`src/rtl/rx_pkg.sv`:
```
// Shared types and helpers for the SECDED (16,11) receive path.
package rx_pkg;

    localparam int unsigned CW_W   = 16;
    localparam int unsigned DATA_W = 11;

    // Codeword position of each data bit, data[0] first.
    localparam int unsigned DATA_POS [DATA_W] = '{3, 5, 6, 7, 9, 10, 11, 12, 13, 14, 15};

    typedef struct packed {
        logic              err_uncorr;
        logic              err_corr;
        logic [DATA_W-1:0] data;
    } fifo_entry_t;

    function automatic logic [3:0] syndrome(input logic [CW_W-1:0] cw);
        logic [3:0] s;
        s = '0;
        for (int unsigned i = 1; i < CW_W; i++) begin
            if (cw[i]) s = s ^ 4'(i);
        end
        return s;
    endfunction

    function automatic logic [DATA_W-1:0] extract(input logic [CW_W-1:0] cw);
        logic [DATA_W-1:0] d;
        d = '0;
        for (int unsigned k = 0; k < DATA_W; k++) begin
            d[k] = cw[DATA_POS[k]];
        end
        return d;
    endfunction

endpackage

```
`src/rtl/rx_fifo.sv`:
```
// First-word-fall-through FIFO; head is forced to zero while empty.
module rx_fifo #(
    parameter int unsigned DEPTH = 4,
    parameter int unsigned W     = 13
) (
    input  logic         clk,
    input  logic         reset,
    input  logic         push,
    input  logic         pop,
    input  logic [W-1:0] din,
    output logic [W-1:0] dout,
    output logic         full,
    output logic         empty
);

    localparam int unsigned AW = (DEPTH > 1) ? $clog2(DEPTH) : 1;

    logic [W-1:0] mem [DEPTH];
    logic [AW:0]  wr_ptr;
    logic [AW:0]  rd_ptr;
    logic         wr_en;
    logic         rd_en;

    // Extra pointer MSB distinguishes full from empty.
    assign empty = (wr_ptr == rd_ptr);
    assign full  = (wr_ptr[AW] != rd_ptr[AW]) && (wr_ptr[AW-1:0] == rd_ptr[AW-1:0]);
    assign rd_en = pop & ~empty;
    assign wr_en = push & (~full | rd_en);
    assign dout  = empty ? '0 : mem[rd_ptr[AW-1:0]];

    always_ff @(posedge clk) begin
        if (!reset) begin
            wr_ptr <= '0;
            rd_ptr <= '0;
        end else begin
            if (wr_en) wr_ptr <= wr_ptr + (AW+1)'(1);
            if (rd_en) rd_ptr <= rd_ptr + (AW+1)'(1);
        end
    end

    always_ff @(posedge clk) begin
        if (wr_en) mem[wr_ptr[AW-1:0]] <= din;
    end

endmodule

```
`src/rtl/receiver_t2.sv`:
```
// SECDED (16,11) decoder with FWFT output FIFO.
// Optional saturating error counters are enabled by defining RX_ERR_COUNT_EN.
module receiver_t2
    import rx_pkg::*;
#(
    parameter int unsigned FIFO_DEPTH = 4,
    parameter int unsigned CNT_W      = 16
) (
    input  logic              clk,
    input  logic              reset,
    input  logic              read,
    input  logic [15:0]       symb_in,
    input  logic              out_ready,
    output logic [10:0]       data_out,
    output logic              valid_out,
    output logic              err_corr,
    output logic              err_uncorr,
    output logic              overflow,
    output logic [CNT_W-1:0]  corr_cnt,
    output logic [CNT_W-1:0]  uncorr_cnt
);

    logic            s1_valid;
    logic [CW_W-1:0] s1_cw;
    logic [3:0]      s1_s;
    logic            s1_p;

    logic [CW_W-1:0] fixed_cw;
    fifo_entry_t     entry;
    fifo_entry_t     head;
    logic            full;
    logic            empty;
    logic            pop;

    always_ff @(posedge clk) begin
        if (!reset) begin
            s1_valid <= 1'b0;
        end else begin
            s1_valid <= read;
        end
    end

    always_ff @(posedge clk) begin
        if (read) begin
            s1_cw <= symb_in;
            s1_s  <= syndrome(symb_in);
            s1_p  <= ^symb_in;
        end
    end

    // Odd overall parity means one flip at position s (s=0 is the parity bit itself).
    always_comb begin
        fixed_cw = s1_cw;
        if (s1_p) fixed_cw[s1_s] = ~s1_cw[s1_s];
        entry.data       = extract(fixed_cw);
        entry.err_corr   = s1_p;
        entry.err_uncorr = ~s1_p & (s1_s != 4'd0);
    end

    assign pop = valid_out & out_ready;

    rx_fifo #(
        .DEPTH (FIFO_DEPTH),
        .W     ($bits(fifo_entry_t))
    ) u_fifo (
        .clk   (clk),
        .reset (reset),
        .push  (s1_valid),
        .pop   (pop),
        .din   (entry),
        .dout  (head),
        .full  (full),
        .empty (empty)
    );

    assign valid_out  = ~empty;
    assign data_out   = head.data;
    assign err_corr   = head.err_corr;
    assign err_uncorr = head.err_uncorr;

    always_ff @(posedge clk) begin
        if (!reset) begin
            overflow <= 1'b0;
        end else if (s1_valid && full && !pop) begin
            overflow <= 1'b1;
        end
    end

`ifdef RX_ERR_COUNT_EN
    logic [CNT_W-1:0] corr_q;
    logic [CNT_W-1:0] uncorr_q;

    // Counted at stage 2, so dropped words are still included.
    always_ff @(posedge clk) begin
        if (!reset) begin
            corr_q   <= '0;
            uncorr_q <= '0;
        end else if (s1_valid) begin
            if (entry.err_corr && corr_q != '1)     corr_q   <= corr_q + CNT_W'(1);
            if (entry.err_uncorr && uncorr_q != '1) uncorr_q <= uncorr_q + CNT_W'(1);
        end
    end

    assign corr_cnt   = corr_q;
    assign uncorr_cnt = uncorr_q;
`else
    assign corr_cnt   = '0;
    assign uncorr_cnt = '0;
`endif

endmodule
```
`config.mk`:
```
export PLATFORM = asap7
export DESIGN_NAME = receiver_t2
export DESIGN_NICKNAME = d
export VERILOG_FILES = /design/src/rtl/rx_pkg.sv /design/src/rtl/rx_fifo.sv /design/src/rtl/receiver_t2.sv
export SDC_FILE = /design/constraint.sdc
export NUM_CORES = 1
export LEC_CHECK = 0
export ABC_AREA = 0
export BUFFER_PORTS_ARGS = -buffer_cell BUFx2_ASAP7_75t_R
export CAP_MARGIN = 20
export CORE_MARGIN = 1.2
export CORE_UTILIZATION = 55
export CORNER = BC
export CTS_BUF_LIST = BUFx8_ASAP7_75t_R
export DETAILED_ROUTE_END_ITERATION = 8
export HOLD_SLACK_MARGIN = 2.0
export PLACE_DENSITY = 0.74
export SETUP_SLACK_MARGIN = 10.0
export SLEW_MARGIN = 5
export SYNTH_ARGS = -nofsm -noshare
export SYNTH_HDL_FRONTEND = slang
export SYNTH_SLANG_ARGS = --single-unit
```
`constraint.sdc`:
```
# times in ps, capacitances in fF
create_clock -name clk -period 475 [get_ports clk]
set_input_delay 95 -clock clk [delete_from_list [all_inputs] [get_ports clk]]
set_output_delay 95 -clock clk [all_outputs]
set_load 1 [all_outputs]
```
# Word level (Yosys, flattened, before mapping)
# Memory sizes are Yosys's and may differ from the RTL's. A register that Yosys moved wholly into a read port is not among the register bits.
# Cells that the tools add are included.
# totals
word_cells	85
ff_bits	29
output_inout_bits	47
n_memories	1
mem_bits_rw	52
input_bits	20
# mem_list
memory	words	word_bits	read_ports	rd_ports_with_merged_regs	write_ports	line	rtl
u_fifo.mem	4	13	1	1	1	rx_fifo.sv:18	logic [W-1:0] mem [DEPTH];
# classes
n_lt_le_gt_ge	2
bitwise	23
n_reduce_logical	7
muxes	40
eq_ne	3
n_addsub	2
# op_table
operator	n
$mux W4	22
$bwmux W16	1
$mux W16	1
$reduce_xor A16 Y1	1
$mux W13	1
$mux W3	4
$not A2 Y2	6
$not A3 Y3	4
$mux W2	4
$not A1 Y1	7
$add A3 B1 Y3 const B	2
$lt A4 B5 Y1 const B	1
$mux W1	5
$and A1 B1 Y1	4
$bmux W1 S4	1
$demux W1 S4	1
$ge A4 B1 Y1 const B	1
$logic_and A1 B1 Y1	4
$not A4 Y4	1
$reduce_bool A4 Y1	1
$eq A3 B3 Y1	1
$eq A2 B2 Y1	1
$logic_not A1 Y1	1
$ne A1 B1 Y1	1
$or A1 B1 Y1	1

# Longest topological paths before layout
# Gate-level depths: netlist (run 1).
# depth
ltp_word	43
ltp_mapped	8
ltp_nobuf	6

# Modules after synthesis
# A second synthesis (run 1) with hierarchy kept.
# unflattened
cells_unflattened	569
area_unflattened_um2	69.153
# modules_own_cells
module	instances	seq_area_each_um2	area_per_inst_um2	cells_per_inst
rx_fifo	1	17.496	43.827	352
receiver_t2	1	6.707	25.325	217

# Worst setup path after synthesis (run 1)
# Ideal clock, no wire load.
# synth_path
path_kind	flip-flop to output port
start	register u_fifo.wr_ptr[0]
end	output port data_out[0]
path_slack_ps	230.7
required_ps	380.0
path_buffers	2
arrival_time_ps	149.3
path_stages_with_launch	6
path_cell_list	DFFHQNx1 -> XOR2x2 -> OR3x1 -> BUFx2 -> BUFx2 -> OA21x2
# synth_via
elab_chain_len	2
# synth_lines
element	line	rtl
start, declared	rx_fifo.sv:19	logic [AW:0] wr_ptr;
start signal, assigned	rx_fifo.sv:36	if (wr_en) wr_ptr <= wr_ptr + (AW+1)'(1);
$eq A3 B3 Y1	rx_fifo.sv:25	assign empty = (wr_ptr == rd_ptr);
$mux W13	rx_fifo.sv:29	assign dout = empty ? '0 : mem[rd_ptr[AW-1:0]];
end, declared	receiver_t2.sv:14	output logic [10:0] data_out,
# No other way between the ends.

==> metrics.txt, run 1 <==
status completed; DRT Wirelength 1010 um; initial core utilization 57.1%; startpoint types flip-flop; Top Family by Delay on Critical Path flip-flops; DR WL/cell 1.64 um; final instance area 68.5 sq um; DRC Markers 0; CTS tree built; synth cell count leaders 83 x DFFHQNx1, 65 x NOR2x1, 52 x BUFx2, 49 x NAND2x1, 40 x AO21x2; slew margin rel. 46.5%; RSZ-0062 raised after global routing false; Gate Count Post-Synth 517; Max H-tree Level 3; CP cell instances INVx1, OA211x2, OA21x2, BUFx2; Yosys cell types 26; iteration count of the initial detailed-routing pass 2; Tightest Pin Transition 171 ps; most frequent cell after synthesis DFFHQNx1; PD cells 13,500 nW/um^2; DP Area 66.4 sq um; port bufs 34; Rows 39; Setup violations, final 0; Worst-path clk slew 13 ps; post-CTS sizing 0; Total Nets Final 553; Core ar. 114 sq um; final HPWL from detailed placement 743 um; data arrival time of the critical path 229 ps; total track usage 7.20%; M4 wire len 57 um; leakage power 43.2 nW; fin crit period 324 ps; YS warnings 1; overall power 0.000928 W; vias in the first global route 3,730; Syn-to-layout area delta 5.50%; Final Core Density 60.2%; Final ANT Viol Nets 0; Area contributors post-synth DFFHQNx1 37%, NOR2x1 8.8%, XNOR2x2 6.9%, NAND2x1 6.6%, AO21x2 6.3%; Slowest cell on crit path DFFHQNx1; Worst Hold Depth 2; cts hold-fix bufs 0; Num CTS Buffers 9; Yosys top cell by area DFFHQNx1; Worst-Skew Late Latency 41 ps; Final Hold Violating Endpoints 0; Synth Area per Inst 0.126 sq um; setup_tns 0 ps; Cell Area, Synth 64.9 sq um; Primary FF master, synth DFFHQNx1; hold crit path type reg2reg; drt via density 6.40; fraction of layout cells with a size suffix above 1 40.5%; fmax 3090 MHz; Async SR Flop Fraction 0%; CP Class reg2out; Max-Cap Viols 0; Largest stage delay, worst path 66 ps; cell depth of the worst flop-to-flop path 6; CP max FO 14; WP depth 4; first-pass GRT wire length 1690 um; Worst Path Buf+Inv 2; M2 WL 436 um; GP Congestion 0.517; sequential share of the synthesized area 37.3%; Die Ht 13.3 um; n_diodes 0; Die W 13.3 um; GR Overflow Total 0; flop and latch count out of synthesis 83; maximum clock path buffer count 2; Clk Tree Root Cell BUFx8; Yosys top cell area share 37.3%; VDD IR max 0.00503 V; WL M3 479 um; post-CTS setup buffer count 0; clock sinks 83; crit end category primary output; period utilization 68.2%; Slew Limit Fails 0; io pins 67; skew final 2.60 ps; area of the die 176 sq um; Required @ worst endpoint 380 ps; pin count of the biggest net entering global routing 48; detailed-route via count 3,940; Iter 0 DRT Violations 72
[report_power, final]
| group | total (W) | internal [W] | switching, W |
|---|---|---|---|
| sequential | 0.000426 | 0.000363 | 0.0000636 |
| combinational | 0.000310 | 0.000186 | 0.000123 |
| clock | 0.000192 | 0.0000931 | 0.0000984 |
| total | 0.000928 | 0.000642 | 0.000285 |
[cell families (layout without fill, tap and decap cells)]
family / after synthesis / after routing / synth area share [%]
AO/OA/AOI/OAI: 139 / 139 / 22.4
XOR/XNOR: 34 / 34 / 8.40
buffers and inverters: 101 / 91 / 10.1
flip-flops: 83 / 83 / 37.3
other: 1 / 32 / 0.0674
AND/OR/NAND/NOR: 159 / 159 / 21.8
[tightest hold or removal path: stages, from the launching register on]
cell	delay, ps
DFFHQNx1	35
INVx1	7
AO21x1	15
[metrics by stage]
| stage | cells | setup slack [ps] | hold slack (ps) |
|---|---|---|---|
| global route | 616 | 140 | 48.0 |
| finish | 616 | 151 | 45.4 |
| CTS | 616 | 153 | 45.8 |
| global placement | 600 | 186 | 45.2 |
| detailed placement | 600 | 184 | 45.4 |
| floorplan | 548 | 231 | 43.6 |
[final cells by class]
type | instances | area [sq um]
tie | 32 | 1.40
fill | 664 | 45.2
timing repair buffer | 35 | 2.62
tap | 78 | 2.27
multi-input combinational | 332 | 34.1
sequential | 83 | 24.2
inverter | 40 | 1.76
clock inverter | 7 | 0.525
clock buffer | 9 | 1.57
[routing by layer]
layer  track usage (%)  up-vias  share of wire [%]
M2                15.7     2088                 43
M3                14.5      151                 47
M7                   0        -                  0
M4                2.05       49                5.6
M5                2.82        0                3.9
M6                   0        0                  0
M1                   -     1652                  -
[cells in the final DEF (no fill, tap or decap), types with 28 or more instances in the layout]
master	synthesis	layout
TIELOx1	1	32
AO21x2	40	40
BUFx2	52	34
NAND2x1	49	49
XNOR2x2	28	28
OA211x2	30	30
OA21x2	38	38
INVx1	39	39
DFFHQNx1	83	83
NOR2x1	65	65
[sequential cells by signal (all words and copies together), names as in the netlist, named ones only]
| signal | count |
|---|---|
| s1_cw | 16 |
| s1_p | 1 |
| u_fifo.rd_ptr | 3 |
| u_fifo.wr_ptr | 3 |
| overflow | 1 |
| u_fifo.mem | 52 |
| s1_s | 4 |
| s1_valid | 1 |
[worst paths after layout]
| path | start | end | slack, ps |
|---|---|---|---|
| worst max-delay path | flip-flop | data_out[1] | 151 |
| worst min-delay path | u_fifo.mem[3][12]$_DFFE_PP_ | u_fifo.mem[3][12]$_DFFE_PP_ | 45 |
| worst max register to register | s1_s[1]$_DFFE_PP_ | u_fifo.mem[0][9]$_DFFE_PP_ | 219 |
| worst min register to register | u_fifo.mem[3][12]$_DFFE_PP_ | u_fifo.mem[3][12]$_DFFE_PP_ | 45 |
No activity file was read; power rests on OpenSTA's default activity.
==> run 2, diff against run 1 <==
--- a/config.mk
+++ b/config.mk
@@ -5,16 +5,16 @@
 export SDC_FILE = /design/constraint.sdc
 export NUM_CORES = 1
 export LEC_CHECK = 0
-export ABC_AREA = 0
+export ABC_AREA = 1
 export BUFFER_PORTS_ARGS = -buffer_cell BUFx2_ASAP7_75t_R
 export CAP_MARGIN = 20
 export CORE_MARGIN = 1.2
-export CORE_UTILIZATION = 55
+export CORE_UTILIZATION = 54
 export CORNER = BC
 export CTS_BUF_LIST = BUFx8_ASAP7_75t_R
 export DETAILED_ROUTE_END_ITERATION = 8
 export HOLD_SLACK_MARGIN = 2.0
-export PLACE_DENSITY = 0.74
+export PLACE_DENSITY = 0.75
 export SETUP_SLACK_MARGIN = 10.0
 export SLEW_MARGIN = 5
 export SYNTH_ARGS = -nofsm -noshare
==> constraint.sdc (replaced) <==
# times in ps, capacitances in fF
create_clock -name clk -period 290 [get_ports clk]
set_input_delay 58 -clock clk [delete_from_list [all_inputs] [get_ports clk]]
set_output_delay 58 -clock clk [all_outputs]
set_load 1 [all_outputs]
==> run 2 against run 1 <==
Compared with the run above:
- hold slack lost 13 ps
- sequential share of layout area down 2.2 points
- worst setup slack lost 130 ps
- global-route usage grew 0.82 points
- critical path depth rose by 1
- clock power grew 59%
- wire length rose by 19%
- first-iteration DRC count down 21%
- largest cell class unchanged
- highest routed layer unchanged
==> metrics.txt, run 2 <==
max reg flops 52; final setup margin 23.6 ps; flop and latch count out of synthesis 83; most common cell after layout, fill and taps aside AOI21x1; Primary FF master, synth DFFHQNx1; first-pass GRT wire length 1970 um; GP Congestion 0.528; Worst-Skew Late Latency 41 ps; Final ANT Viol Nets 0; initial core utilization 55.6%; sequential share of the synthesized area 34.8%; Syn-to-layout area delta 5.22%; Required @ worst endpoint 232 ps; post-CTS setup buffer count 0; area of the die 189 sq um; status completed; period utilization 91.9%; Yosys cell types 30; DRT Wirelength 1210 um; PD cells 21,600 nW/um^2; iteration count of the initial detailed-routing pass 4; Top Family by Delay on Critical Path flip-flops; RSZ-0062 raised after global routing false; YS warnings 1; Core ar. 125 sq um; clock sinks 83; DRC Markers 0; n_diodes 0; Placed Cells 650; final hold slack 32.1 ps; drt via density 6.60; VDD IR max 0.00941 V; DR WL/cell 1.82 um; Max H-tree Level 3; data arrival time of the critical path 208 ps; GR Overflow Total 0; startpoint types flip-flop; Slowest cell on crit path DFFHQNx1; Async SR Flop Fraction 0%; Max-Cap Viols 0; detailed-route via count 4,387; slew margin rel. 59.1%; Total Nets Final 599; Area contributors post-synth DFFHQNx1 35%, AOI21x1 16%, OA21x2 9.8%, NOR2x1 7.6%, BUFx2 5.5%; io pins 67; Tightest Pin Transition 131 ps; crit end category primary output; pin count of the biggest net entering global routing 43; Die Ht 13.7 um; Largest stage delay, worst path 55 ps; Rows 41; Worst Path Buf+Inv 1; Final Core Density 58.5%; Synth Area per Inst 0.124 sq um; fmax 3750 MHz; hold crit path type in2reg; setup_tns 0 ps; fin crit period 266 ps; Clk Tree Root Cell BUFx8; Yosys top cell area share 34.8%; most frequent cell after synthesis AOI21x1; CP cell instances XOR2x2, NOR2x2, NAND2x2, OA21x2, BUFx2; Slew Limit Fails 0; Setup violations, final 0; port bufs 34; Yosys top cell by area DFFHQNx1; final cell count without fillers 665; Die W 13.7 um; vias in the first global route 4,024; Num CTS Buffers 9; Final Hold Violating Endpoints 0; Place WS 48.3 ps; skew final 2.48 ps; total track usage 8.02%; final HPWL from detailed placement 885 um; Worst-path clk slew 13 ps; fraction of layout cells with a size suffix above 1 29.3%; CTS tree built; synth cell count leaders 95 x AOI21x1, 83 x DFFHQNx1, 67 x OA21x2, 65 x INVx1, 60 x NOR2x1; CP max FO 14; Cell Area, Synth 69.5 sq um; maximum clock path buffer count 2; leakage power 42.1 nW; Iter 0 DRT Violations 57; most frequent cells in the layout 95 x AOI21x1, 83 x DFFHQNx1, 67 x OA21x2; CP Class reg2out; Gate Count Post-Synth 559
run 2: layout make-up:
class                   instances  area (sq um)
clock buffers                   9          1.57
flip-flops and latches         83          24.2
inverters                      70          3.18
well taps                      82          2.39
repair buffers                 42          3.18
fillers                       707          51.8
clock inverters                 6         0.408
multi-input cells             341          36.8
tie cells                      32          1.40
run 2: stage by stage:
step / instance area [sq um] / power (W)
after floorplan: 70.9 / 0.00123
after global placement: 71.1 / 0.00128
after detailed placement: 71.1 / 0.00129
after CTS: 73.1 / 0.00159
after global routing: 73.1 / 0.00164
final: 73.1 / 0.00158
run 2: routing by layer:
layer  GRT usage (%)  vias to the layer above  routed length (um)
M6                 0                        0                   0
M7                 0                        -                   0
M4              2.44                       49                  90
M1                 -                     1774                   -
M5              3.25                        0                  47
M3              15.1                      194                 567
M2              18.6                     2370                 502
run 2: repair_timing:
item / 4_1_cts / 5_1_grt
resized for setup: 1 / 0
hold buffers: 0 / 0
setup endpoints to repair: 12 / 0
run 2: where the power goes:
part | leakage, nW | internal (W) | switching, W
Sequential | 12.7 | 0.000602 | 0.0000711
Clock | 1.63 | 0.000149 | 0.000157
Combinational | 27.7 | 0.000274 | 0.000328
Total | 42.1 | 0.00102 | 0.000557
run 2: final timing paths:
kind | startpoint | to | slack, ps | cells after the start
max | u_fifo.wr_ptr[0]$_SDFFE_PN0P_ | data_out[4] | 24 | 5
min | symb_in[13] | s1_cw[13]$_DFFE_PP_ | 32 | 2
max reg2reg | s1_s[0]$_DFFE_PP_ | u_fifo.mem[3][7]$_DFFE_PP_ | 46 | 9
min reg2reg | u_fifo.mem[0][4]$_DFFE_PP_ | u_fifo.mem[0][4]$_DFFE_PP_ | 43 | 3
run 2: cells by family after synthesis:
logic type / share of synthesized area [%]
simple gates: 15.1
other cells: 0.0629
flops: 34.8
compound gates: 31.0
xor+xnor: 6.71
buf+inv: 12.2
==> run 3, diff against run 2 <==
--- a/config.mk
+++ b/config.mk
@@ -5,16 +5,14 @@
 export SDC_FILE = /design/constraint.sdc
 export NUM_CORES = 1
 export LEC_CHECK = 0
-export ABC_AREA = 1
 export BUFFER_PORTS_ARGS = -buffer_cell BUFx2_ASAP7_75t_R
 export CAP_MARGIN = 20
-export CORE_MARGIN = 1.2
 export CORE_UTILIZATION = 54
 export CORNER = BC
 export CTS_BUF_LIST = BUFx8_ASAP7_75t_R
 export DETAILED_ROUTE_END_ITERATION = 8
 export HOLD_SLACK_MARGIN = 2.0
-export PLACE_DENSITY = 0.75
+export PLACE_DENSITY = 0.76
 export SETUP_SLACK_MARGIN = 10.0
 export SLEW_MARGIN = 5
 export SYNTH_ARGS = -nofsm -noshare
==> run 3 against run 2 <==
Compared with the run above:
- core utilization grew 0.25 points
- largest cell class unchanged
- global-route usage fell by 0.25 points
- worst setup slack improved by 10 ps
- clock skew hardly changed
- largest power group unchanged
==> metrics.txt, run 3 (synthesis gave the netlist of run 1 again) <==
Clk Tree Root Cell BUFx8; total track usage 7.77%; Tightest Pin Transition 87.1 ps; vias in the first global route 3,778; status completed; Final Hold Violating Endpoints 0; Required @ worst endpoint 232 ps; clock sinks 83; first-pass GRT wire length 1700 um; DR WL/cell 1.68 um; slew margin rel. 72.8%; fmax 3900 MHz; Worst-path clk slew 12 ps; Max-Cap Viols 0; Syn-to-layout area delta 6.67%; Rows 40; most frequent cells in the layout 83 x DFFHQNx1, 65 x NOR2x1, 49 x NAND2x1; Iter 0 DRT Violations 93; Max H-tree Level 3; Total Nets Final 559; max reg flops 52; pin count of the biggest net entering global routing 53; crit end category primary output; fraction of layout cells with a size suffix above 1 41.1%; initial core utilization 55.1%; n_diodes 0; PD cells 22,400 nW/um^2; area of the die 168 sq um; Setup violations, final 0; DP Area 67.0 sq um; GP Congestion 0.515; maximum clock path buffer count 2; leakage power 43.9 nW; Worst-Skew Late Latency 41 ps; fill cell count 589; VDD IR max 0.00973 V; post-CTS setup buffer count 0; data arrival time of the critical path 198 ps; CTS tree built; GR Overflow Total 0; DRT Wirelength 1050 um; hold crit path type in2reg; Die Ht 13.0 um; Num CTS Buffers 9; final instance area 69.3 sq um; Die W 13.0 um; Core ar. 118 sq um; port bufs 34; Final ANT Viol Nets 0; drt via density 6.37; io pins 67; period utilization 88.4%; setup_tns 0 ps; startpoint types flip-flop; detailed-route via count 3,970; RSZ-0062 raised after global routing false; Slew Limit Fails 0; most common cell after layout, fill and taps aside DFFHQNx1; CP max FO 17; iteration count of the initial detailed-routing pass 4; final HPWL from detailed placement 757 um; DRC Markers 0; CP Class reg2out; fin crit period 256 ps; skew final 2.44 ps
run 3: changes by cell type in the layout (fill, tap and decap cells not counted), moves of 6 or more:
cell / change
XOR2x2: -15
AO21x2: +40
INVx1: -26
AOI21x1: -93
OA21x2: -29
OA211x2: +30
XNOR2x2: +21
NAND2x1: +29
OR3x1: +11
OR2x2: +8
AND2x2: +6
NAND2x2: -6
run 3: per-stage QoR:
stage | setup WS, ps | util, % | hold WS (ps) | std cells | power, W
4_1_cts | 14.7 | 58.8 | 31.7 | 623 | 0.00156
6_report | 33.6 | 58.8 | 32.3 | 623 | 0.00155
5_1_grt | 25.9 | 58.8 | 30.9 | 623 | 0.00160
3_3_place_gp | 54.9 | 56.9 | 45.3 | 608 | 0.00122
2_1_floorplan | 75.9 | - | 43.6 | 548 | 0.00119
3_5_place_dp | 52.5 | 56.9 | 45.5 | 608 | 0.00123
run 3: routing by layer:
layer  GRT usage, %  up-vias  wire, um  share of wire (%)
M2             17.7     2084       434                 41
M5             3.14        0        42                4.0
M6                0        0         0                  0
M7                0        -         0                  0
M4             2.35       45        84                8.0
M1                -     1663         -                  -
M3             15.0      178       484                 46
run 3: what timing repair did:
item / 4_1_cts / 5_1_grt
endpoints found under the setup margin: 0 / 7
gates resized for setup: 0 / 1
hold buffers: 0 / 0
run 3: worst max-delay path, stage by stage (launching register included):
cell and delay, ps:
DFFHQNx1 48, XOR2x2 27, OR3x2 41, OA21x2 23, BUFx2 14
run 3: final cells by class:
| type | instances | area, sq um | share of cell area, % |
|---|---|---|---|
| repair buffers | 41 | 3.15 | 4.55 |
| well taps | 80 | 2.33 | 3.37 |
| multi-input cells | 332 | 34.2 | 49.3 |
| inverters | 40 | 1.76 | 2.55 |
| clock inverters | 3 | 0.160 | 0.232 |
| tie cells | 32 | 1.40 | 2.02 |
| clock buffers | 12 | 2.10 | 3.03 |
| flip-flops and latches | 83 | 24.2 | 34.9 |
run 3: path summary, 6_finish.rpt:
check / slack, ps / cells past startpoint / to / start
max reg2reg: 53 / 6 / u_fifo.mem[0][5]$_DFFE_PP_ / s1_s[2]$_DFFE_PP_
min: 32 / 2 / s1_cw[8]$_DFFE_PP_ / symb_in[8]
max: 34 / 4 / data_out[1] / u_fifo.wr_ptr[0]$_SDFFE_PN0P_
min reg2reg: 46 / 2 / u_fifo.mem[3][12]$_DFFE_PP_ / u_fifo.mem[3][12]$_DFFE_PP_
run 3: power breakdown:
part           switching, W  internal, W
clock              0.000147     0.000189
sequential        0.0000940     0.000595
combinational      0.000218     0.000309
total              0.000458      0.00109
